`config.mk`:
```
export PLATFORM = ihp-sg13g2
export DESIGN_NAME = sid_regbus
export DESIGN_NICKNAME = d
export VERILOG_FILES = /design/src/rtl/sid_regbus_pkg.sv /design/src/rtl/sid_bus_decay.sv /design/src/rtl/sid_regbus.sv
export SDC_FILE = /design/constraint.sdc
export NUM_CORES = 1
export LEC_CHECK = 0
export BUFFER_PORTS_ARGS = -buffer_cell sg13g2_buf_4
export CAP_MARGIN = 20
export CORE_ASPECT_RATIO = 1.5
export CORE_UTILIZATION = 55
export DETAILED_ROUTE_END_ITERATION = 8
export GPL_ROUTABILITY_DRIVEN = 1
export PLACE_DENSITY = 0.82
export RECOVER_POWER = 50
export SYNTH_ARGS = -nofsm -noshare
export SYNTH_HDL_FRONTEND = slang
export SYNTH_SLANG_ARGS = --single-unit
```
`constraint.sdc`:
```
create_clock -name clk -period 1.55 [get_ports clk]
set_input_delay 0.2325 -clock clk [delete_from_list [all_inputs] [get_ports clk]]
set_output_delay 0.2325 -clock clk [all_outputs]
set_load 0.01 [all_outputs]
```
`src/rtl/sid_regbus_pkg.sv`:
```
`default_nettype none
// ============================================================================
//  Module      : sid_regbus_pkg
//  Description : Shared types and constants for the SID register bus stage.
//  Revision    : 1.0 - initial release
// ============================================================================
package sid_regbus_pkg;

    typedef logic [7:0] reg8_t;

    typedef struct packed {
        logic [4:0] addr;
        logic [7:0] data;
        logic       we;
        logic       oe;
        logic       res;
    } bus_i_t;

    typedef struct packed {
        logic cs_n;
    } cs_t;

    localparam int c_NUM_REGS = 25;

    typedef reg8_t regs_t [0:c_NUM_REGS-1];

    localparam logic [4:0] REG_LAST_WO = 5'h18;
    localparam logic [4:0] REG_POTX    = 5'h19;
    localparam logic [4:0] REG_POTY    = 5'h1A;
    localparam logic [4:0] REG_OSC3    = 5'h1B;
    localparam logic [4:0] REG_ENV3    = 5'h1C;

    localparam int c_DECAY_6581_DEFAULT = 8192;
    localparam int c_DECAY_8580_DEFAULT = 655360;
    localparam int c_CNT_W_DEFAULT      = 20;

    // Read-only registers whose readback also refreshes the bus latch
    function automatic logic is_readback(input logic [4:0] addr);
        return (addr >= REG_POTX) && (addr <= REG_ENV3);
    endfunction

endpackage
`default_nettype wire

```
`src/rtl/sid_bus_decay.sv`:
```
`default_nettype none
// ============================================================================
//  Module      : sid_bus_decay
//  Description : SID data bus latch with model-dependent decay to zero.
//  Revision    : 1.0 - initial release
// ============================================================================
module sid_bus_decay #(
    parameter int DECAY_6581 = 8192,
    parameter int DECAY_8580 = 655360,
    parameter int CNT_W      = 20
) (
    input  logic       clk,
    input  logic       rst,
    input  logic       model,
    input  logic       load,
    input  logic [7:0] load_data,
    input  logic       tick,
    output logic [7:0] latch
);

    localparam logic [CNT_W-1:0] c_RELOAD_6581 = CNT_W'(DECAY_6581);
    localparam logic [CNT_W-1:0] c_RELOAD_8580 = CNT_W'(DECAY_8580);
    localparam logic [CNT_W-1:0] c_ONE         = CNT_W'(1);

    logic [CNT_W-1:0] r_cnt;
    logic [7:0]       r_latch;

    // A reload takes priority over a coincident tick, so no decrement that cycle
    always_ff @(posedge clk) begin
        if (rst) begin
            r_cnt   <= '0;
            r_latch <= '0;
        end else if (load) begin
            r_latch <= load_data;
            r_cnt   <= model ? c_RELOAD_8580 : c_RELOAD_6581;
        end else if (tick) begin
            if (r_cnt > c_ONE) begin
                r_cnt <= r_cnt - c_ONE;
            end else if (r_cnt == c_ONE) begin
                r_cnt   <= '0;
                r_latch <= '0;
            end
        end
    end

    assign latch = r_latch;

endmodule
`default_nettype wire

```
`src/rtl/sid_regbus.sv`:
```
`default_nettype none
// ============================================================================
//  Module      : sid_regbus
//  Description : SID register file, write strobe, readback mux and bus latch.
//  Revision    : 1.0 - initial release
// ============================================================================
module sid_regbus
    import sid_regbus_pkg::*;
#(
    parameter int DECAY_6581 = c_DECAY_6581_DEFAULT,
    parameter int DECAY_8580 = c_DECAY_8580_DEFAULT,
    parameter int CNT_W      = c_CNT_W_DEFAULT
) (
    input  logic       clk,
    input  logic       rst,
    input  logic       phi2,
    input  bus_i_t     bus_i,
    input  cs_t        cs,
    input  logic       model,
    input  logic [7:0] potx,
    input  logic [7:0] poty,
    input  logic [7:0] osc3,
    input  logic [7:0] env3,
    output logic [7:0] data_o,
    output regs_t      regs,
    output logic       wr_stb,
    output logic [4:0] wr_addr
);

    logic       r_we_prev;
    logic       r_oe_prev;
    logic       r_phi2_prev;
    regs_t      r_regs;
    logic [7:0] r_data_o;
    logic       r_wr_stb;
    logic [4:0] r_wr_addr;

    logic       w_rst;
    logic       w_sel;
    logic       w_wr;
    logic       w_rd_reload;
    logic       w_tick;
    logic [7:0] w_latch;
    logic [7:0] w_rd_val;
    logic [7:0] w_load_data;

    assign w_rst       = rst | bus_i.res;
    assign w_sel       = ~cs.cs_n;
    assign w_wr        = bus_i.we & ~r_we_prev & w_sel;
    assign w_rd_reload = bus_i.oe & ~r_oe_prev & w_sel & is_readback(bus_i.addr);
    assign w_tick      = r_phi2_prev & ~phi2;
    assign w_load_data = w_wr ? bus_i.data : w_rd_val;

    always_comb begin
        w_rd_val = w_latch;
        case (bus_i.addr)
            REG_POTX: w_rd_val = potx;
            REG_POTY: w_rd_val = poty;
            REG_OSC3: w_rd_val = osc3;
            REG_ENV3: w_rd_val = env3;
            default:  w_rd_val = w_latch;
        endcase
    end

    // Edge history keeps tracking through reset so a strobe held across reset release is not a new edge
    always_ff @(posedge clk) begin
        r_we_prev   <= bus_i.we;
        r_oe_prev   <= bus_i.oe;
        r_phi2_prev <= phi2;
    end

    always_ff @(posedge clk) begin
        if (w_rst) begin
            for (int i = 0; i < c_NUM_REGS; i++) begin
                r_regs[i] <= '0;
            end
            r_data_o  <= '0;
            r_wr_stb  <= 1'b0;
            r_wr_addr <= '0;
        end else begin
            r_wr_stb <= 1'b0;
            for (int i = 0; i < c_NUM_REGS; i++) begin
                if (w_wr && (bus_i.addr == 5'(i))) begin
                    r_regs[i] <= bus_i.data;
                end
            end
            if (w_wr && (bus_i.addr <= REG_LAST_WO)) begin
                r_wr_stb  <= 1'b1;
                r_wr_addr <= bus_i.addr;
            end
            if (bus_i.oe && w_sel) begin
                r_data_o <= w_rd_val;
            end
        end
    end

    sid_bus_decay #(
        .DECAY_6581 (DECAY_6581),
        .DECAY_8580 (DECAY_8580),
        .CNT_W      (CNT_W)
    ) u_decay (
        .clk       (clk),
        .rst       (w_rst),
        .model     (model),
        .load      (w_wr | w_rd_reload),
        .load_data (w_load_data),
        .tick      (w_tick),
        .latch     (w_latch)
    );

    assign data_o  = r_data_o;
    assign regs    = r_regs;
    assign wr_stb  = r_wr_stb;
    assign wr_addr = r_wr_addr;

endmodule
`default_nettype wire

```
# ---- Yosys cells after proc, flatten, opt, wreduce, memory -nomap -nowiden
# Cells that the tools add are included.
dict set report totals {
  elab_cells 126
  inputBits 53
  reg_bits 245
}
dict set report op_classes {
  n_addsub 1
  mux 12
  reduce_logical 34
  n_eq_ne 30
  n_lt_le_gt_ge 4
  bitwise_logic 12
}
# op count
set ops {}
lappend ops {{20-bit 2-to-1 mux} 5}
lappend ops {{5-bit equality test (second input constant)} 13}
lappend ops {{5-bit by 4-bit equality test with 1-bit output (second input constant)} 8}
lappend ops {{8-bit 2-to-1 mux} 5}
lappend ops {{8-bit case mux with 4 select lines} 1}
lappend ops {{1-bit logical AND} 28}
lappend ops {{20-bit by 1-bit equality test with 1-bit output (second input constant)} 1}
lappend ops {{5-bit by 3-bit equality test with 1-bit output (second input constant)} 4}
lappend ops {{20-bit by 1-bit greater-than comparator with 1-bit output (second input constant)} 1}
lappend ops {{20-bit by 1-bit subtractor with 20-bit output (second input constant)} 1}
lappend ops {{5-bit by 2-bit equality test with 1-bit output (second input constant)} 2}
lappend ops {{5-bit less-or-equal comparator (second input constant)} 2}
lappend ops {{1-bit bitwise AND} 6}
lappend ops {{5-bit by 1-bit equality test with 1-bit output (second input constant)} 1}
lappend ops {{5-bit greater-or-equal comparator (second input constant)} 1}
lappend ops {{5-bit zero test} 1}
lappend ops {{1-bit NOT} 4}
lappend ops {{2-bit nonzero test} 2}
lappend ops {{3-bit AND reduction} 1}
lappend ops {{3-bit nonzero test} 1}
lappend ops {{2-bit by 1-bit inequality test with 1-bit output (second input constant)} 1}
lappend ops {{1-bit bitwise OR} 2}
lappend ops {{2-bit AND reduction} 1}
lappend ops {{1-bit 2-to-1 mux} 1}

# ---- Longest topological paths before layout
# Gate-level depths: netlist of the first run.
dict set report depth {
  word_depth 7
  ltp_mapped 10
  ltp_nobuf 6
}

# ---- Hierarchy
# A second synthesis of the first run with hierarchy kept.
dict set report hier_totals {
  cells_unflattened 1164
  area_unflattened_um2 21734.1
}
# mod area_each_um2 instances cells_per_inst
set by_module_without_submodules {}
lappend by_module_without_submodules {sid_regbus 18978.3 1 996}
lappend by_module_without_submodules {sid_bus_decay 2755.8 1 168}

# ---- Worst setup path after synthesis of the first run
# Ideal clock, no wire load.
dict set report synth_timing {
  path_kind {register -> register}
  start {register u_decay.r_cnt[12]}
  end {register u_decay.r_latch[3] (netlist: u_decay.latch[3])}
  arrival_ps 1126
  path_buffers 3
  period_less_slack_ps 1251
  required_ps 1425
  setup_ps 125
  path_slack_ps 299
  path_stages_with_launch 10
  cell_sequence {dfrbpq_1 > buf_8 > nor4_2 > and4_1 > buf_8 > and3_2 > a21oi_2 > buf_8 > a221oi_1 > nor3_2}
}
dict set report synth_via {
  elab_chain_len 3
}
# element line_no
set synth_rtl {}
lappend synth_rtl {{from (decl)} sid_bus_decay.sv:25} ;# logic [CNT_W-1:0] r_cnt;
lappend synth_rtl {{from (signal assigned)} sid_bus_decay.sv:35} ;# r_cnt <= model ? c_RELOAD_8580 : c_RELOAD_6581;
lappend synth_rtl {{from (signal assigned)} sid_bus_decay.sv:38} ;# r_cnt <= r_cnt - c_ONE;
lappend synth_rtl {{20-bit by 1-bit greater-than comparator with 1-bit output or 20-bit by 1-bit equality test with 1-bit output (tied branches)} {sid_bus_decay.sv:37, sid_bus_decay.sv:39}}
lappend synth_rtl {{2-bit by 1-bit inequality test with 1-bit output (no source line) or 2-bit nonzero test (tied branches)} --}
lappend synth_rtl {{3-bit AND reduction (no source line) (*)} --}
lappend synth_rtl {{to (signal assigned)} sid_bus_decay.sv:34} ;# r_latch <= load_data;
lappend synth_rtl {{to (decl)} sid_bus_decay.sv:26} ;# logic [7:0] r_latch;
# Every way passes the cells marked *; elsewhere a longest branch is shown, timed or not.
# A chain may end at the register's enable or synchronous reset.

# ---- Worst setup path after layout of the first run
dict set report layout_timing {
  start {input phi2}
  end {register u_decay.r_cnt[12]}
}
dict set report layout_via {
  elab_chain_len 4
}
# element line_no
set layout_rtl {}
lappend layout_rtl {{from (decl)} sid_regbus.sv:16} ;# input logic phi2,
lappend layout_rtl {{1-bit NOT} sid_regbus.sv:51} ;# assign w_tick = r_phi2_prev & ~phi2;
lappend layout_rtl {{1-bit bitwise AND} sid_regbus.sv:51}
lappend layout_rtl {{2-bit nonzero test (no source line)} --}
lappend layout_rtl {{2-bit AND reduction (no source line)} --}
# Every way passes these cells.

==> metrics.md, run 1 <==
| Metric | Value |
|---|---|
| Outcome | finished clean |
| Initial Util | 55.6% |
| Vias | about 10k |
| Synth warn | 1 |
| CP arrival | 1620 ps |
| Final Setup Violations | 0 |
| Final antenna-violating net count | 0 |
| Worst Hold Depth | 1 |
| Largest net degree at the start of global routing | 9 |
| Routed WL | 51.9 mm |
| Tot Pwr | between 10 and 15 mW |
| WP buf/inv | 3 |
| Simple-Gate Fraction of Synth Area | 23.5% |
| Setup bufs post-CTS | 0 |
| CTS sink cnt | 245 |
| Sequential element share of the synthesized area | 56.9% |
| Busiest layer in global routing | Metal2 |
| Starting DRT DRC Count | 711 |
| Vias/cell | 5.72 |
| Crit path depth | 7 |
| First-pass GRT wire length | 78.2 mm |
| Vias in the first global route | 10.2k |
| Die W | slightly below 200 microns |
| CP peak stage delay | approximately 380 ps |
| Switch Pwr | 2.41 mW |
| Area share of the largest cell type after synthesis | 56.9% |
| Top_reg_cell synth | dfrbpq_1 |
| Final cell count without fillers | 1823 |
| Combinational Power Share | ~5.7% |
| FF-to-FF path depth | 7 |
| Cts repair resizes | 0 |
| Post-synthesis register bit count | ~250 |
| Kind of cell adding the most delay to the critical path | buffers and inverters |
| CTS Buf Count | 40 |
| Ant diodes | 0 |
| Netlist cell types | 33 |
| Final hold vios | 0 |
| Fin util | between 70% and 80% |
| Metal2 GRT Util | 33.7% |
| Worst-path cell chain | dlygate4sd3_1 > buf_4 > nand2b_1 > nor2_1 > buf_2 > nand3b_1 > a21oi_1 |
| Largest area contributor in the netlist | dfrbpq_1 |
| Share of cells above drive strength 1 | about a tenth |
| Synthesized cell area | 0.0211 sq mm |
| DP Cell Count | 1779 |
| Period utilization | approximately 94% |
| Crit Path Class | in2reg |
| Slew @ Worst Pin | 385 ps |
| Die Y | 275 microns |
| Main combinational cell family by area after synthesis | simple AND/OR/NAND/NOR gates |
| H-tree depth | 3 |
| Setup crit end kind | flip-flop |
| DRT Pass-1 Iters | 5 |
| Critical Path RT | 1710 ps |
| GRT Total Usage | 12.7% |
| CTS tree | done |
| I/O pin count | 267 |
| PwrDens | 541 mW/mm^2 |
| Peak VDD IR | 8370 uV |
| Die area | around 0.054 sq mm |
| Slowest-stage cell, CP | dlygate4sd3_1 |
| F_max | 686 MHz |
| DR WL/cell | roughly 28 microns |
| FP Rows | 63 |
| Crit Path Max Fanout | 8 |
| Maximum clock path buffer count | 3 |
| Number of buffers added on ports | approximately 270 |
| Post-synthesis mux area share | less than 1% |
| Most frequent cell after synthesis | nand2_1 |
| Max_cap viols | 0 |
| Int Pwr | 12.4 mW |
| Clk pwr share | 35.7% |
| Syn Area/Cell | 16.5 sq um |
| Clk Latency, worst-skew pair | 290 ps |
| Fin. max-slew vios | 0 |
| Initial antenna violation count | 0 |
| Worst min path class | in2reg |
| Cts hold-fix bufs | 0 |
| Synth area leaders | dfrbpq_1, nand2_1, a21oi_1 |
| Tmin final | 1460 ps |
| Metal3 usage | 18.5% |
| Setup TNS | 0 ps |
| Area grow syn2layout | 29.4% |
| RSZ-0062 raised after global routing | no |
| Synth cell count leaders | nand2_1, dfrbpq_1, a21oi_1 |
| Crit start category | primary input |
| Metal4 Use GR | 0.329% |
| Final Skew | a little under 3 ps |
| Root buf cell | buf_8 |
| Global placer's final weighted congestion | 0.588 |
| Headroom to the max-slew limit | 84.6% |
| Reg power frac | 58.6% |
| Post-synthesis xor/xnor area fraction | 0% |
| Switch share | 16.3% |
| Gr ovfl total | 0 |
| DRC | 0 |
| Compound-Gate Fraction of Synth Area | 13.9% |
| Nets | approximately 1.9k |
| Hpwl dp | 41.0 mm |
| Core area | 0.0380 sq mm |
| N_taps | 0 |
| Leakage | 814 nW |
| Gate Count Post-Synth | 1277 |
| Clk slew on worst S/H paths | 30 ps |
| Max-fanout violation count | 0 |
==> layer usage <==
metal   wire [microns]  part of all wire, %
Metal2           28400                   55
Metal3           21700                   42
Metal4            1830                  3.5
Metal5               0                    0
==> logic make-up (layout without fill, tap and decap cells) <==
| group | Yosys count | count (layout) |
|---|---|---|
| DFF | 245 | 245 |
| and+or+nand+nor | 607 | 607 |
| buffers and inverters | 121 | 423 |
| AOI/OAI and AO/OA | 302 | 302 |
| muxes | 1 | 1 |
| other | 1 | 245 |
==> final timing paths <==
path | slack, ps | endpoint | from
worst min register to register | 290 | regs[145]$_SDFFE_PP0P_ | regs[145]$_SDFFE_PP0P_
worst max register to register | 130 | u_decay.r_cnt[8]$_SDFFE_PP0P_ | u_decay.r_cnt[8]$_SDFFE_PP0P_
worst max-delay path | 90 | u_decay.r_cnt[12]$_SDFFE_PP0P_ | phi2
worst min-delay path | 70 | r_we_prev$_DFF_P_ | bus_i[2]
==> state kept, by name (all words and copies together), names as in the netlist <==
signal / cells
data_o: 8
u_decay.r_cnt: 20
wr_addr: 5
regs: 200
r_we_prev: 1
wr_stb: 1
u_decay.latch: 8
r_oe_prev: 1
r_phi2_prev: 1
==> per-stage QoR <==
step	area, sq um	hold WS (ps)	setup WS (ps)
floorplan	22900	265	299
global placement	26400	282	119
detailed placement	26400	287	97.8
CTS	28100	14.9	145
global route	27300	34.8	43.0
finish	27300	75.0	91.5
==> power by group through the flow <==
stage | Clock (mW) | Combinational [mW] | Sequential (mW)
CTS | 5.30 | 0.825 | 8.65
global placement | 0 | 0.807 | 8.71
detailed placement | 0 | 0.820 | 8.71
global route | 5.53 | 0.933 | 8.64
finish | 5.27 | 0.845 | 8.65
floorplan | 0 | 0.623 | 8.71
==> final cells by class <==
| class | count | area, sq um |
|---|---|---|
| clock buffer | 42 | 1690 |
| sequential | 245 | 12000 |
| fill | 1752 | 10600 |
| inverter | 4 | 27.2 |
| tie | 245 | 1780 |
| multi-input combinational | 910 | 7910 |
| timing repair buffer | 377 | 3900 |
==> cells in the final DEF (no fill, tap or decap), types with 2 or more instances in the layout <==
cell           instances
nor2_2                21
a21o_1                 9
nand3b_1               4
nor2b_2                2
a21oi_1              207
a22oi_1               25
buf_8                 11
nand2_2               20
or2_1                 18
buf_16                32
buf_2                 15
dfrbpq_1             245
nor3_1                16
buf_1                207
dlygate4sd2_1         98
buf_4                 54
a21oi_2               17
nor4_2                10
nand2b_1              20
nand3_1               24
nor2b_1                4
a221oi_1               3
inv_1                  3
or3_1                  2
and2_1                10
nor3_2                 4
dlygate4sd3_1          2
tiehi                245
nor2_1                42
nand2_1              407
o21ai_1               41
No activity file was read; power rests on OpenSTA's default activity.
==> run 2: changes to the inputs <==
Settings changed: CORE_ASPECT_RATIO 1.5 to unset.
==> run 2 against run 1 <==
- combinational power hardly changed
- global-route usage hardly changed
- maximum frequency is 0.59% higher
- critical path type is now reg2reg
==> metrics.md, run 2 (same netlist as run 1, synthesis figures left out) <==
| Metric | Value |
|---|---|
| Multi-input gate area | 0.00790 sq mm |
| PnR worst setup slack | 100 ps |
| Leakage | 799 nW |
| Period utilization | 93.5% |
| Pre-CTS WS | 119 ps |
| Setup crit end kind | flip-flop |
| PwrDens | 541 mW/mm^2 |
| Final Setup Violations | 0 |
| Max layer used | Metal5 |
| Ant diodes | 0 |
| Final hold vios | 0 |
| Wl on Metal2 | 27.7 mm |
| Hpwl dp | between 40 and 50 mm |
| Critical Path RT | approximately 1700 ps |
| Number of fill cells in the layout | between 1.5k and 2k |
| CTS sink cnt | 245 |
| Slew @ Worst Pin | slightly above 400 ps |
| CP arrival | between 1500 and 2000 ps |
| Cts repair resizes | 0 |
| Metal4 Routed Length | 2.02 mm |
| N_taps | 0 |
| Max-fanout violation count | 0 |
| F_max | 690 MHz |
| Max_cap viols | 0 |
| Vias in the first global route | about 10k |
| Peak VDD IR | 30300 uV |
| Cts hold-fix bufs | 0 |
| Fin util | 72.7% |
| Fin. max-slew vios | 0 |
| Largest net degree at the start of global routing | 9 |
| Initial antenna violation count | 0 |
| GRT Total Usage | around an eighth |
| Final Skew | 4.79 ps |
| DR WL/cell | 28.6 microns |
| Max FFs per register | 200 |
| Final antenna-violating net count | 0 |
| Final cell count without fillers | 1825 |
| CTS Buf Count | 40 |
| Crit Path Max Fanout | 8 |
| Setup bufs post-CTS | 0 |
| DRC | 0 |
| Tmin final | between 1000 and 1500 ps |
| Clk Latency, worst-skew pair | 290 ps |
| RSZ-0062 raised after global routing | no |
| Starting DRT DRC Count | 710 |
| Commonest non-fill, non-tap cell in the layout | nand2_1 |
| First-pass GRT wire length | 78.8 mm |
| Sequential Area | between 0.01 and 0.015 sq mm |
| Maximum clock path buffer count | 3 |
| I/O pin count | 267 |
| FP Rows | 51 |
| Crit start category | flip-flop |
| Gr ovfl total | 0 |
| Vias | 10.5k |
| DP Cell Count | 1783 |
| Crit Path Class | reg2reg |
| CTS tree | done |
| Root buf cell | buf_8 |
| Share of cells above drive strength 1 | 10.0% |
| DRT Pass-1 Iters | 5 |
| Die Y | around 230 microns |
| Clk slew on worst S/H paths | 30 ps |
| Worst min path class | in2reg |
| Nets | roughly 1.9k |
| Metal3 routed WL | about 23 mm |
| Initial Util | a little under three fifths |
| Most frequent cells in the layout | nand2_1, dfrbpq_1, tiehi |
| Number of buffers added on ports | between 200 and 300 |
| Routed WL | 52.2 mm |
| Headroom to the max-slew limit | 83.9% |
| Area grow syn2layout | 29.7% |
| Die area | 0.0533 sq mm |
| Vias/cell | 5.76 |
| Global placer's final weighted congestion | 0.562 |
| WHS | 50.0 ps |
| Die W | 231 microns |
| H-tree depth | 3 |
| Setup TNS | 0 ps |
| Core area | 0.0377 sq mm |
| Outcome | finished clean |
[run 2: worst paths after layout]
check	start	to	slack [ps]	cells after the start
setup / recovery	u_decay.r_cnt[3]$_SDFFE_PP0P_	u_decay.r_cnt[12]$_SDFFE_PP0P_	100	7
hold / removal	bus_i[1]	r_oe_prev$_DFF_P_	50	1
setup reg to reg	u_decay.r_cnt[3]$_SDFFE_PP0P_	u_decay.r_cnt[12]$_SDFFE_PP0P_	100	7
hold reg to reg	regs[58]$_SDFFE_PP0P_	regs[58]$_SDFFE_PP0P_	290	2
[run 2: through the flow]
step / cell area (sq um) / power, mW
after global routing: 27400 / 15.1
after detailed placement: 26500 / 9.53
after CTS: 28200 / 14.8
final: 27400 / 14.8
after global placement: 26500 / 9.52
after floorplan: 22900 / 9.33
[run 2: critical path, stage by stage, from the launching register on]
cell and delay (ps):
dfrbpq_1 190, nor4_2 310, and2_1 240, a21oi_1 190, buf_1 190, o21ai_1 70
nand2_1 70, a21oi_1 70
[run 2: power by group]
part / internal, mW / switching (mW) / total (mW)
Clock: 3.47 / 1.84 / 5.31
Combinational: 0.267 / 0.578 / 0.845
Sequential: 8.62 / 0.0252 / 8.65
Total: 12.4 / 2.44 / 14.8
[run 2: final cells by class]
cell class              instances  area share [%]
multi-input cells             910            28.9
inverters                       4          0.0995
tie cells                     245            6.50
flip-flops and latches        245            43.9
clock buffers                  42            6.17
repair buffers                379            14.5
[run 2: per-layer routing]
metal	vias up	track usage, %
Metal1	5262	-
Metal2	4916	32.5
Metal3	330	19.2
Metal4	2	0.455
Metal5	-	0
